[src/rtl/audio_arb_pkg.sv]
// ============================================================================
// Module      : audio_arb_pkg
// Description : Shared types and constants for the audio stream arbiter:
//               the arbiter FSM state enum, default sizing constants and
//               the source-index width helper.
// Revision    : 1.0 - initial release
// ============================================================================
`default_nettype none

package audio_arb_pkg;

  // Arbiter FSM states, explicitly one bit wide.
  typedef enum logic [0:0] {
    IDLE = 1'b0,
    XFER = 1'b1
  } arb_state_t;

  localparam int AUDIO_DATA_SIZE = 28;
  localparam int AUDIO_MAX_SRC   = 8;

  // Width of a source index; never narrower than one bit.
  function automatic int src_w(input int n);
    return (n <= 2) ? 1 : $clog2(n);
  endfunction

endpackage

`default_nettype wire

[src/rtl/audio_stream_arbiter_rr_pick.sv]
// ============================================================================
// Module      : rr_pick
// Description : Purely combinational round-robin picker. Finds the first
//               requester scanning upward from last_grant+1 with wrap.
// Ports       : req        in  NUM_SRC  request vector
//               last_grant in  SRC_W    most recently granted index
//               found      out 1        at least one request present
//               idx        out SRC_W    index of the chosen requester
// Revision    : 1.0 - initial release
// ============================================================================
`default_nettype none

module rr_pick #(
  parameter int NUM_SRC = 2,
  parameter int SRC_W   = 1
) (
  input  logic [NUM_SRC-1:0] req,
  input  logic [SRC_W-1:0]   last_grant,
  output logic               found,
  output logic [SRC_W-1:0]   idx
);

  localparam int SW1 = SRC_W + 1;

  logic [SW1-1:0]           w_start;    // last_grant + 1
  logic [2*NUM_SRC-1:0]     w_dbl;
  logic [2*NUM_SRC-1:0]     w_shift;
  logic [NUM_SRC-1:0]       w_rot;      // requests rotated so bit 0 is last_grant+1
  logic [NUM_SRC-1:0]       w_onehot;   // lowest set bit of w_rot
  logic [SRC_W-1:0]         w_ofs;      // position of that bit in rotated order
  logic [SW1-1:0]           w_sum;
  logic [SRC_W-1:0][NUM_SRC-1:0] w_bitsel;

  assign w_start  = {1'b0, last_grant} + SW1'(1);
  assign w_dbl    = {req, req};
  assign w_shift  = w_dbl >> w_start;
  assign w_rot    = w_shift[NUM_SRC-1:0];
  assign w_onehot = w_rot & (~w_rot + NUM_SRC'(1));

  // One-hot to binary: bit b of the offset is the OR of all one-hot
  // positions whose index has bit b set.
  for (genvar b = 0; b < SRC_W; b++) begin : g_enc_bit
    for (genvar i = 0; i < NUM_SRC; i++) begin : g_enc_src
      assign w_bitsel[b][i] = (((i >> b) & 1) == 1) ? w_onehot[i] : 1'b0;
    end
    assign w_ofs[b] = |w_bitsel[b];
  end

  // Undo the rotation: (last_grant + 1 + offset) mod NUM_SRC.
  assign w_sum = w_start + {1'b0, w_ofs};
  assign idx   = (w_sum >= SW1'(NUM_SRC)) ? SRC_W'(w_sum - SW1'(NUM_SRC))
                                          : SRC_W'(w_sum);
  assign found = |req;

endmodule

`default_nettype wire

[src/rtl/audio_stream_arbiter.sv]
// ============================================================================
// Module      : audio_stream_arbiter
// Description : Round-robin arbiter sharing one audio sample stream between
//               NUM_SRC producers, granting bursts of up to BURST samples
//               through a single registered valid/ready output stage.
// Ports       : clk, reset_n (async, active low), enable,
//               src_valid/src_data/src_ready   producer side
//               out_valid/out_data/out_src/out_ready   bridge side
//               grant_active, grant_idx   grant status
// Macros      : ARB_TAG_EN - when defined, the top SRC_W bits of out_data
//               carry the source index instead of the sample's top bits.
// Revision    : 1.0 - initial release
// ============================================================================
`default_nettype none

module audio_stream_arbiter
  import audio_arb_pkg::*;
#(
  parameter int NUM_SRC   = 2,
  parameter int DATA_SIZE = AUDIO_DATA_SIZE,
  parameter int BURST     = 4,
  parameter int SRC_W     = src_w(NUM_SRC)
) (
  input  logic                         clk,
  input  logic                         reset_n,
  input  logic                         enable,
  input  logic [NUM_SRC-1:0]           src_valid,
  input  logic [NUM_SRC*DATA_SIZE-1:0] src_data,
  output logic [NUM_SRC-1:0]           src_ready,
  output logic                         out_valid,
  output logic [DATA_SIZE-1:0]         out_data,
  output logic [SRC_W-1:0]             out_src,
  input  logic                         out_ready,
  output logic                         grant_active,
  output logic [SRC_W-1:0]             grant_idx
);

  localparam int CNT_W = (BURST > 1) ? $clog2(BURST) : 1;
  localparam logic [CNT_W-1:0] BURST_LAST = CNT_W'(BURST - 1);

  arb_state_t             state;
  arb_state_t             next_state;
  logic [SRC_W-1:0]       last_grant;
  logic [CNT_W-1:0]       burst_cnt;

  logic                   pick_found;
  logic [SRC_W-1:0]       pick_idx;
  logic [DATA_SIZE-1:0]   src_word [NUM_SRC];
  logic [DATA_SIZE-1:0]   sel_word;
  logic [DATA_SIZE-1:0]   out_word;
  logic                   cur_valid;
  logic                   room;
  logic                   hs;

  for (genvar i = 0; i < NUM_SRC; i++) begin : g_unpack
    assign src_word[i] = src_data[i*DATA_SIZE +: DATA_SIZE];
  end

  rr_pick #(
    .NUM_SRC (NUM_SRC),
    .SRC_W   (SRC_W)
  ) u_pick (
    .req        (src_valid),
    .last_grant (last_grant),
    .found      (pick_found),
    .idx        (pick_idx)
  );

  assign sel_word  = src_word[grant_idx];
  assign cur_valid = src_valid[grant_idx];
  // Output stage can take a sample if empty or draining this cycle.
  assign room      = !out_valid || out_ready;
  assign hs        = (state == XFER) && cur_valid && room;

`ifdef ARB_TAG_EN
  assign out_word = {grant_idx, sel_word[DATA_SIZE-SRC_W-1:0]};
`else
  assign out_word = sel_word;
`endif

  // State register
  always_ff @(posedge clk or negedge reset_n) begin
    if (!reset_n) state <= IDLE;
    else          state <= next_state;
  end

  // Next-state logic
  always_comb begin
    next_state = state;
    case (state)
      IDLE: if (enable && pick_found) next_state = XFER;
      XFER: if (!cur_valid || (hs && burst_cnt == '0)) next_state = IDLE;
      default: next_state = IDLE;
    endcase
  end

  // Output logic; src_ready has a combinational path from out_ready.
  always_comb begin
    src_ready    = '0;
    grant_active = 1'b0;
    if (state == XFER) begin
      grant_active         = 1'b1;
      src_ready[grant_idx] = room;
    end
  end

  // Grant bookkeeping and burst counter
  always_ff @(posedge clk or negedge reset_n) begin
    if (!reset_n) begin
      grant_idx  <= '0;
      last_grant <= SRC_W'(NUM_SRC - 1);
      burst_cnt  <= '0;
    end else if (state == IDLE) begin
      if (enable && pick_found) begin
        grant_idx  <= pick_idx;
        last_grant <= pick_idx;
        burst_cnt  <= BURST_LAST;
      end
    end else if (hs && burst_cnt != '0) begin
      burst_cnt <= burst_cnt - CNT_W'(1);
    end
  end

  // Registered output stage
  always_ff @(posedge clk or negedge reset_n) begin
    if (!reset_n) begin
      out_valid <= 1'b0;
      out_data  <= '0;
      out_src   <= '0;
    end else if (hs) begin
      out_valid <= 1'b1;
      out_data  <= out_word;
      out_src   <= grant_idx;
    end else if (out_ready) begin
      out_valid <= 1'b0;
    end
  end

endmodule

`default_nettype wire

[config.mk]
export PLATFORM = ihp-sg13g2
export DESIGN_NAME = audio_stream_arbiter
export DESIGN_NICKNAME = d
export VERILOG_FILES = /design/src/rtl/audio_arb_pkg.sv /design/src/rtl/audio_stream_arbiter_rr_pick.sv /design/src/rtl/audio_stream_arbiter.sv
export SDC_FILE = /design/constraint.sdc
export NUM_CORES = 1
export LEC_CHECK = 0
export ABC_AREA = 1
export BUFFER_PORTS_ARGS = -buffer_cell sg13g2_buf_2
export CAP_MARGIN = 20
export CORE_ASPECT_RATIO = 0.75
export CORE_MARGIN = 30
export CORE_UTILIZATION = 40
export CTS_BUF_LIST = sg13g2_buf_4 sg13g2_buf_8
export DETAILED_ROUTE_END_ITERATION = 8
export PLACE_DENSITY = 0.79
export REMOVE_ABC_BUFFERS = 1
export SLEW_MARGIN = 20
export SYNTH_ARGS = -nofsm -noshare
export SYNTH_HDL_FRONTEND = slang
export SYNTH_SLANG_ARGS = --single-unit
[constraint.sdc]
create_clock -name clk -period 0.91 [get_ports clk]
set_input_delay 0.0455 -clock clk [delete_from_list [all_inputs] [get_ports clk]]
set_output_delay 0.0455 -clock clk [all_outputs]
set_load 0.01 [all_outputs]
## Word-level counts from Yosys, hierarchy flattened

Cells that the tools add are included.

| storage, ports and cells | value |
|---|---|
| bits in registers | 35 |
| input bits | 62 |

| cells by class | value |
|---|---|
| add/sub/neg operators | 5 |
| $lt $le $gt $ge | 4 |
| eq/ne operators | 1 |
| shift operators | 1 |
| muxes and demuxes | 18 |
| bitwise gates (word level) | 5 |
| reductions and logical operators | 17 |

Operators by type and width:

| cell | count |
|---|---|
| 2-to-1 mux 28 bit | 3 |
| 2-to-1 mux 1 bit | 9 |
| 2-to-1 mux 2 bit | 4 |
| logical AND 1 bit | 6 |
| nonzero test 2 bit | 3 |
| bitwise AND 2 bit | 2 |
| >= comparator 2 bit (second input constant) | 2 |
| AND reduction 2 bit | 2 |
| right shift 4 x 2 -> 2 bit | 1 |
| adder 1 x 1 -> 2 bit (second input constant) | 1 |
| adder 2 x 1 -> 2 bit | 1 |
| adder 2 x 1 -> 2 bit (second input constant) | 1 |
| logical NOT 1 bit | 2 |
| logical NOT 2 bit | 1 |
| logical OR 1 bit | 2 |
| < comparator 1 x 2 -> 1 bit (second input constant) | 1 |
| inequality test 2 x 1 -> 1 bit (second input constant) | 1 |
| inverter 1 -> 2 bit | 1 |
| inverter 2 bit | 1 |
| case mux 1 bit (2 select lines) | 1 |
| OR reduction 2 bit | 1 |
| subtractor 2 x 1 -> 2 bit (second input constant) | 1 |
| demux 1 bit (select 1 bit) | 1 |
| >= comparator 1 bit (second input constant) | 1 |
| other kinds (2) | 2 |

## Logic depth before layout (Yosys ltp)

Gate-level depths: netlist of run 1.

| depth | value |
|---|---|
| depth in word-level cells | 8 |
| gate-level depth with buffers | 7 |
| depth with buffers taken out | 7 |

## Modules after synthesis

Synthesis of run 1 repeated with hierarchy kept, for this count alone.

| unflattened totals | value |
|---|---|
| cell total of the unflattened synthesis | 200 |
| area, all modules | 3119.0 um2 |

By module, submodules not included:

| module | instances | cells each | area each (um2) | sequential area each (um2) |
|---|---|---|---|---|
| audio_stream_arbiter | 1 | 194 | 3057.3 | 1714.6 |
| rr_pick | 1 | 6 | 61.7 | 0.0 |

## Least setup slack after synthesis of run 1

OpenSTA, ideal clock, no wires.

| path | value |
|---|---|
| path kind | flip-flop to flip-flop |
| start | register state |
| end | register out_data[19] |
| arrival time | 0.729 ns |
| slack | 0.053 ns |
| cell stages (with the launch flop) | 7 |
| cell sequence | dfrbpq_1 nand3_1 nand2_1 nand2_2 buf_4 buf_4 o21ai_1 |

| on the way | value |
|---|---|
| longest elaborated chain between the ends | 2 |

RTL lines:

| element | line | text |
|---|---|---|
| start, declared | audio_stream_arbiter.sv:41 | `arb_state_t state;` |
| start signal, assigned | audio_stream_arbiter.sv:84 | `else state <= next_state;` |
| logical AND 1 bit (2 in series) | audio_stream_arbiter.sv:73 | `assign hs = (state == XFER) && cur_valid && room;` |
| end signal, assigned | audio_stream_arbiter.sv:132 | `out_data <= out_word;` |
| end, declared | audio_stream_arbiter.sv:31 | `output logic [DATA_SIZE-1:0] out_data,` |

No other way between the ends.
A chain may end at the register's enable or synchronous reset.

## Worst setup path after layout of run 1

| path | value |
|---|---|
| start | register grant_idx |
| end | register out_data[27] |

| on the way | value |
|---|---|
| longest elaborated chain between the ends | 4 |
| elaborated cells on any way between the ends | 8 |
| those cells by class | mux (5); bitwise (1); reduce/logical (2) |

RTL lines:

| element | line | text |
|---|---|---|
| start, declared | audio_stream_arbiter.sv:35 | `output logic [SRC_W-1:0] grant_idx` |
| start signal, assigned | audio_stream_arbiter.sv:115 | `grant_idx <= pick_idx;` |
| inverter 1 -> 2 bit (implied by the code) / 2-to-1 mux 1 bit (equally long branches) | audio_stream_arbiter.sv:69, audio_stream_arbiter.sv:70 |  |
| 2-to-1 mux 28 bit (implied by the code) / 2-to-1 mux 1 bit (equally long branches) | audio_stream_arbiter.sv:69, audio_stream_arbiter.sv:70 |  |
| 2-to-1 mux 28 bit (implied by the code) / logical AND 1 bit (equally long branches) (2 in series) | audio_stream_arbiter.sv:69, audio_stream_arbiter.sv:73 |  |

Several ways; a longest one is shown, not always the timed one. The select of a mux whose other input is x is not followed.

==> results of run 1 <==
-- cell usage in the layout (no fill, tap or decap), drive strengths merged --
master / count
dfrbpq: 35
buf: 145
and2: 1
nand3: 6
inv: 11
nor3: 2
nand2b: 29
nor2: 1
o21ai: 60
nand2: 44
a21oi: 1
-- layout make-up --
type                       instances  area, µm²  area share [%]
sequential                        35       1720            37.1
timing repair buffer             136       1470            31.7
multi-input combinational        144       1250            27.0
clock inverter                     5       27.2           0.587
clock buffer                       9        131            2.82
inverter                           6       38.1           0.822
-- sequential cells by signal, summed over array words and instances, names as in the netlist --
| name | flops |
|---|---|
| out_valid | 1 |
| state | 1 |
| out_data | 28 |
| last_grant | 1 |
| out_src | 1 |
| grant_idx | 1 |
| burst_cnt | 2 |
-- per-stage QoR --
stage	setup WS, ns	cells	instance area, µm²	setup TNS (ns)
5_1_grt	-0.0314	335	4630	-0.192
3_3_place_gp	0.0505	311	4160	0
3_5_place_dp	-0.0518	312	4170	-0.220
2_1_floorplan	-0.594	185	2980	-17.95
4_1_cts	0.00115	327	4370	0
6_report	0.00513	335	4630	0
-- how the worst max path moves through the flow --
stage / start / endpoint / cells after the start
3_3_place_gp: state / out_data[13] / 6
6_report: grant_idx / out_data[27] / 7
5_1_grt: out_valid / src_ready[0] / 5
3_5_place_dp: grant_idx / out_data[11] / 7
2_1_floorplan: grant_idx / out_src / 5
4_1_cts: grant_idx / out_data[11] / 7
-- power breakdown --
group / total [mW] / internal (mW) / switching [mW]
registers: 3.41 / 3.14 / 0.263
clock network: 0.743 / 0.378 / 0.365
logic: 3.01 / 1.55 / 1.46
-- worst min-delay path: stages --
cell,delay [ns]
buf_2,0.07
nand3_1,0.06
nand2_1,0.05
-- logic make-up (layout without fill, tap and decap cells) --
| kind of cell | after synthesis | in the layout | synth area share, % |
|---|---|---|---|
| AND/OR/NAND/NOR | 83 | 83 | 21.9 |
| AO/OA/AOI/OAI | 61 | 61 | 18.0 |
| flip-flops | 35 | 35 | 55.7 |
| buffers and inverters | 18 | 156 | 4.48 |
-- routing by layer --
| metal | vias to the layer above | part of all wire [%] | global-route usage [%] |
|---|---|---|---|
| Metal1 | 954 | - | - |
| Metal2 | 687 | 58 | 14.0 |
| Metal3 | 28 | 41 | 7.91 |
| Metal4 | 0 | 1.3 | 0 |
| Metal5 | - | 0 | 0 |
-- timing repair --
| item | in CTS | in global routing |
|---|---|---|
| gates cloned | 0 | 0 |
| hold buffers | 0 | 0 |
| resized for setup | 8 | 25 |
| setup buffers | 1 | 8 |
| pin swaps | 2 | 15 |
| endpoints found under the hold margin | 0 | 0 |
| setup endpoints to repair | 14 | 31 |
==> impl_metrics.json, run 1 <==
{
  "routedWlPerCell_um": 26.7,
  "r2r_cells": 7,
  "ys.flop_type": "dfrbpq_1",
  "avgSynthCellArea_um2": 15.6,
  "fin_util_pct": 60.8,
  "yosysSeqAreaShare_pct": 55.7,
  "drt_iter0_drc": 54,
  "end_kind": "flip-flop",
  "clk_pin_slew_ns": 0.04,
  "die_w_um": 161,
  "clockBufferDepth": 2,
  "worstSetupPathType": "reg2reg",
  "dr_wl_metal4_um": 116,
  "reg2reg_to": "out_data[27]",
  "vias": 1669,
  "htreeDepth": 3,
  "totalPowerFinal_mw": 7.16,
  "clock_skew_ns": 0.00231,
  "hp-start": "src_valid[0]",
  "die_area_um2": 21900,
  "wl_mm": 8.94,
  "p_per_area_nw_per_um2": 1540,
  "report.final.slew_viol_count": 0,
  "critPathTopFamily": "buffers and inverters",
  "grt_first_pass_wirelength_mm": 12.2,
  "numCtsBuffers": 9,
  "path_cells": "inv_4, nand3_1, nand2_2, nand2_2, buf_8, buf_16, o21ai_1",
  "hold_depth": 3,
  "io_pins": 96,
  "cts_tree": "done",
  "antenna_cells": 0,
  "clock_sinks": 35,
  "ys_warn_count": 1,
  "fp.dieH_um": 136,
  "drv_cap": 0,
  "synth_top_cell_by_area": "dfrbpq_1",
  "critPathBufInv": 3,
  "antenna_found_initial": 0,
  "wl_metal3_mm": 3.64,
  "crit_path_max_fanout": 8,
  "insertion_delay_ns": 0.22,
  "routabilityCongestion": 0.549,
  "syn_inst": 197,
  "status": "completed",
  "layout_min_cycle_time_ns": 0.905,
  "max_slew_margin_pct": 86.5,
  "viasPerCell": 4.98,
  "track_usage_pct": 5.27,
  "grt_pass1_vias": 1704,
  "num-nets-final": 394,
  "ys_top_cells_by_area": "dfrbpq_1 (56%), o21ai_1 (18%), nand2_1 (10%)",
  "syn_area_um2": 3080,
  "worst_pin_slew_ns": 0.340,
  "cts-root-buf": "buf_4",
  "hp-class": "in2reg",
  "synth_most_common_cell": "o21ai_1",
  "nFillCells": 417,
  "yosysTopAreaCellShare_pct": 55.7,
  "leakage_nw": 222,
  "cp_data_required_time_ns": 1.00,
  "taps": 0,
  "worstReg2RegStart": "grant_idx",
  "drv_fanout": 0,
  "dp_hpwl_mm": 7.33,
  "finalHoldViolCount": 0,
  "worstPathArrival_ns": 1.00,
  "num_rows": 20,
  "slowest_delay_ns": 0.21,
  "vdd_drop_max_mv": 14.9,
  "drive_above_1_share_pct": 39.1,
  "fmax_mhz": 1110,
  "synth-seq-cells": 35,
  "drtPass1Iterations": 4,
  "ant_nets": 0,
  "cpMostUsedCell": "nand2_2",
  "yosys-top-cells-count": "o21ai_1 (60), nand2_1 (43), dfrbpq_1 (35)",
  "io_buffer_count": 95,
  "synth_cell_types": 15,
  "setup_viol": 0,
  "syn_to_final_growth_pct": 50.4,
  "rsz0062_at_grt": "yes",
  "post-route-period-util_pct": 99.4,
  "min_to": "last_grant",
  "hold_ws_ns": 0.0378,
  "rrSetupSlack_ns": 0.005,
  "core_area_um2": 7620,
  "wl_metal2_mm": 5.19,
  "drc": 0,
  "crit_path_top_delay_cell": "dfrbpq_2",
  "grt_overflow": 0,
  "cp-start-kind": "flip-flop",
  "grt_start_max_net_pins": 9,
  "start_util_pct": 40.4
}
No activity file was read; power rests on OpenSTA's default activity.
==> run 2: changes to the inputs <==
Settings changed: PLACE_DENSITY 0.79 to 0.67.
==> run 2 against run 1 <==
Net effect:
- register-to-register slack better by 0.04 ns
- setup slack better by 0.036 ns
- sequential power hardly changed
- highest routed layer unchanged
==> impl_metrics.json, run 2 (same netlist as run 1, synthesis figures left out) <==
{
  "status": "completed",
  "post-route-period-util_pct": 95.5,
  "antenna_found_initial": 0,
  "grt_overflow": 0,
  "regMostFlops": "out_data",
  "clock_skew_ns": 0.00344,
  "viasPerCell": 5.15,
  "track_usage_pct": 5.06,
  "drv_cap": 0,
  "hp-class": "in2reg",
  "ant_nets": 0,
  "taps": 0,
  "routabilityCongestion": 0.583,
  "antenna_cells": 0,
  "crit_path_max_fanout": 4,
  "fp.dieH_um": 136,
  "vdd_drop_max_mv": 25.6,
  "reg_top3": "out_data (28), burst_cnt (2)",
  "nFillCells": 435,
  "cp_data_required_time_ns": 1.01,
  "final.setup.worst_slack_ns": 0.0412,
  "htreeDepth": 3,
  "grt_start_max_net_pins": 9,
  "numCtsBuffers": 9,
  "vias": 1704,
  "rsz0062_at_grt": "yes",
  "drv_fanout": 0,
  "io_buffer_count": 95,
  "fmax_mhz": 1150,
  "core_area_um2": 7620,
  "wl_metal3_mm": 4.50,
  "die_area_um2": 21900,
  "worstSetupPathType": "reg2reg",
  "wl_metal2_mm": 4.01,
  "io_pins": 96,
  "cp-start-kind": "flip-flop",
  "worstPathArrival_ns": 0.97,
  "clk_pin_slew_ns": 0.04,
  "dp_hpwl_mm": 7.14,
  "layout_commonest_cell": "buf_2",
  "drtPass1Iterations": 4,
  "wl_mm": 8.61,
  "largest_reg_flops": 28,
  "layout_common_cells": "buf_2 (107), o21ai_1 (60), nand2_1 (42)",
  "max_slew_margin_pct": 88.6,
  "clockBufferDepth": 2,
  "report.final.slew_viol_count": 0,
  "num-nets-final": 390,
  "drt_iter0_drc": 69,
  "cts-root-buf": "buf_4",
  "dr_wl_metal4_um": 102,
  "start_util_pct": 40.4,
  "die_w_um": 161,
  "layout_min_cycle_time_ns": 0.869,
  "clock_sinks": 35,
  "totalPowerFinal_mw": 6.74,
  "grt_pass1_vias": 1809,
  "p_per_area_nw_per_um2": 1520,
  "drive_above_1_share_pct": 39.9,
  "num_rows": 20,
  "seq_area_um2": 1720,
  "worst_pin_slew_ns": 0.285,
  "cts_tree": "done",
  "routedWlPerCell_um": 26.0,
  "setup_viol": 0,
  "insertion_delay_ns": 0.22,
  "drc": 0,
  "leakage_nw": 227,
  "finalHoldViolCount": 0,
  "dp_slack_ns": -0.0139,
  "grt_first_pass_wirelength_mm": 11.8,
  "end_kind": "flip-flop",
  "syn_to_final_growth_pct": 43.7,
  "multiInputGateArea_um2": 1250
}
[run 2: through the flow]
| step | setup TNS [ns] | cells | util [%] | hold slack (ns) | instance area (µm²) |
|---|---|---|---|---|---|
| after floorplan | -17.95 | 185 | - | 0.143 | 2980 |
| after global placement | 0 | 314 | 53.8 | 0.266 | 4100 |
| after detailed placement | -0.0469 | 314 | 53.8 | 0.273 | 4100 |
| after CTS | -0.00948 | 328 | 56.0 | 0.0292 | 4270 |
| after global routing | -0.235 | 331 | 58.1 | 0.0356 | 4430 |
| final | 0 | 331 | 58.1 | 0.0398 | 4430 |
[run 2: worst paths after layout]
check / endpoint / slack [ns] / from / cells past startpoint
max: burst_cnt[1] / 0.04 / grant_idx / 8
min reg2reg: out_data[21] / 0.29 / out_data[21] / 2
max reg2reg: burst_cnt[1] / 0.04 / grant_idx / 8
min: out_data[27] / 0.04 / src_data[55] / 3
max in group asynchronous: out_data[14] / 0.58 / reset_n / 2
min in group asynchronous: out_data[13] / 0.07 / reset_n / 1
[run 2: what timing repair did]
action / in CTS / in global routing
hold buffers: 0 / 0
setup buffers: 0 / 3
resized for setup: 5 / 26
setup endpoints to repair: 11 / 33
pin swaps: 0 / 10
gates cloned: 0 / 0
[run 2: where the power goes]
| part | internal [mW] | switching (mW) |
|---|---|---|
| clock network | 0.378 | 0.352 |
| registers | 3.14 | 0.261 |
| logic | 1.23 | 1.37 |
| total | 4.75 | 1.99 |
[run 2: critical path, stage by stage (launching register included)]
cell	delay [ns]
dfrbpq_2	0.21
inv_4	0.04
nand3_1	0.09
nand2_2	0.05
buf_2	0.08
nand3_1	0.12
nand2_1	0.07
nand2_1	0.06
nand2_1	0.03
[run 2: layout make-up]
| cell class | instances | share of cell area (%) |
|---|---|---|
| clock buffers | 9 | 2.95 |
| repair buffers | 132 | 28.6 |
| multi-input cells | 144 | 28.2 |
| flip-flops and latches | 35 | 38.8 |
| clock inverters | 5 | 0.615 |
| inverters | 6 | 0.902 |
[run 2: per-layer routing]
metal / global-route usage (%) / part of all wire, % / vias up
Metal1: - / - / 947
Metal2: 10.3 / 47 / 745
Metal3: 9.89 / 52 / 12
Metal4: 0 / 1.2 / 0
Metal5: 0 / 0 / -
==> run 3: changes to the inputs <==
Settings changed: RECOVER_POWER set to 25.
==> run 3 against run 2 <==
Net effect:
- die area stayed put
- count of clock-buffer cells in the layout unchanged
- final area about the same
- combinational power about the same
- wire length barely moved
- non-clock buffer count stayed put
- power hardly changed
==> impl_metrics.json, run 3 (same netlist as run 1, synthesis figures left out) <==
{
  "numCtsBuffers": 9,
  "hold_ws_ns": 0.0399,
  "pwr-share-seq_pct": 50.5,
  "num_rows": 20,
  "nFillCells": 436,
  "switching_share_pct": 29.5,
  "antenna_found_initial": 0,
  "cts-root-buf": "buf_4",
  "fmax_mhz": 1150,
  "instances_no_fill": 331,
  "track_usage_pct": 5.06,
  "layout_min_cycle_time_ns": 0.869,
  "p_per_area_nw_per_um2": 1520,
  "drtPass1Iterations": 4,
  "layout_common_cells": "buf_2 (106), o21ai_1 (60), nand2_1 (42)",
  "max_slew_margin_pct": 88.6,
  "vdd_drop_max_mv": 25.7,
  "start_util_pct": 40.4,
  "taps": 0,
  "routabilityCongestion": 0.583,
  "cp-start-kind": "flip-flop",
  "wl_mm": 8.60,
  "clock_skew_ns": 0.00344,
  "crit_path_max_fanout": 4,
  "die_area_um2": 21900,
  "fin_util_pct": 58.1,
  "worstSetupPathType": "reg2reg",
  "r2r_cells": 8,
  "rsz0062_at_grt": "yes",
  "io_buffer_count": 95,
  "status": "completed",
  "drv_fanout": 0,
  "viasPerCell": 5.13,
  "drive_above_1_share_pct": 39.6,
  "cts_tree": "done",
  "vias": 1698,
  "core_area_um2": 7620,
  "post-route-period-util_pct": 95.5,
  "num-nets-final": 390,
  "drv_cap": 0,
  "die_w_um": 161,
  "fin_tns_setup_ns": 0,
  "cp_data_required_time_ns": 1.01,
  "clk_pin_slew_ns": 0.04,
  "regMostFlops": "out_data",
  "dp.cells": 314,
  "hold_depth": 3,
  "grt_overflow": 0,
  "worstPathArrival_ns": 0.97,
  "largest_reg_flops": 28,
  "reg_top3": "out_data (28), burst_cnt (2)",
  "end_kind": "flip-flop",
  "drc": 0,
  "cts_hold_buf": 0,
  "clock_sinks": 35,
  "min_to": "out_data[27]",
  "reg2reg_to": "burst_cnt[1]",
  "io_pins": 96,
  "totalPowerFinal_mw": 6.74,
  "p_switching_mw": 1.99,
  "power_frac_comb_pct": 38.6,
  "setup_viol": 0,
  "ant_nets": 0,
  "grt_start_max_net_pins": 9,
  "hp-class": "in2reg",
  "clockBufferDepth": 2,
  "power.internal_mw": 4.75,
  "grt_first_pass_wirelength_mm": 11.8,
  "rrSetupSlack_ns": 0.04,
  "dp_hpwl_mm": 7.14,
  "worstReg2RegStart": "grant_idx",
  "report.final.slew_viol_count": 0,
  "layout_commonest_cell": "buf_2",
  "grt_pass1_vias": 1809,
  "antenna_cells": 0,
  "fp.dieH_um": 136,
  "syn_to_final_growth_pct": 43.6,
  "routedWlPerCell_um": 26.0,
  "insertion_delay_ns": 0.22,
  "pwr-share-clk_pct": 10.8,
  "htreeDepth": 3,
  "hp-start": "src_data[55]",
  "leakage_nw": 227,
  "worst_pin_slew_ns": 0.285,
  "finalHoldViolCount": 0,
  "drt_iter0_drc": 70
}
run 3: worst max path at each step:
stage,from,to,slack [ns],depth (start not counted)
2_1_floorplan,grant_idx,out_src,-0.59,5
3_3_place_gp,state,out_data[25],0.04,6
3_5_place_dp,grant_idx,out_data[17],-0.01,8
4_1_cts,out_valid,src_ready[0],-0.009,5
5_1_grt,grant_idx,burst_cnt[1],-0.04,8
6_report,grant_idx,burst_cnt[1],0.04,8
run 3: through the flow:
| step | setup WS, ns | area [µm²] |
|---|---|---|
| finish | 0.0412 | 4430 |
| global route | -0.0383 | 4430 |
| CTS | -0.00948 | 4270 |
| detailed placement | -0.0139 | 4100 |
| global placement | 0.0398 | 4100 |
| floorplan | -0.594 | 2980 |
run 3: repair_timing:
item / CTS / global route
resized for setup: 5 / 26
pin swaps: 0 / 10
setup buffers: 0 / 3
endpoints found under the setup margin: 11 / 33
run 3: cell type report:
type,instances,area [µm²],share of cell area (%)
Clock inverter,5,27.2,0.615
Sequential cell,35,1720,38.8
Multi-Input combinational cell,144,1250,28.2
Inverter,6,39.9,0.902
Clock buffer,9,131,2.95
Timing Repair Buffer,132,1260,28.5
run 3: power by group through the flow:
stage	registers [mW]	logic [mW]	clock network [mW]
floorplan	3.50	1.02	0
global placement	3.41	2.32	0
detailed placement	3.41	2.39	0
CTS	3.40	2.40	0.755
global route	3.47	2.91	0.800
finish	3.41	2.60	0.731
run 3: critical path: stages, from the launching register on:
cell	delay (ns)
dfrbpq_2	0.21
inv_4	0.04
nand3_1	0.09
nand2_2	0.05
buf_2	0.08
nand3_1	0.12
nand2_1	0.07
nand2_1	0.06
nand2_1	0.03
run 3: metal layers:
layer	vias to the layer above	track usage [%]	wire, µm
Metal1	946	-	-
Metal2	740	10.3	4000
Metal3	12	9.89	4500
Metal4	0	0	102
Metal5	-	0	0
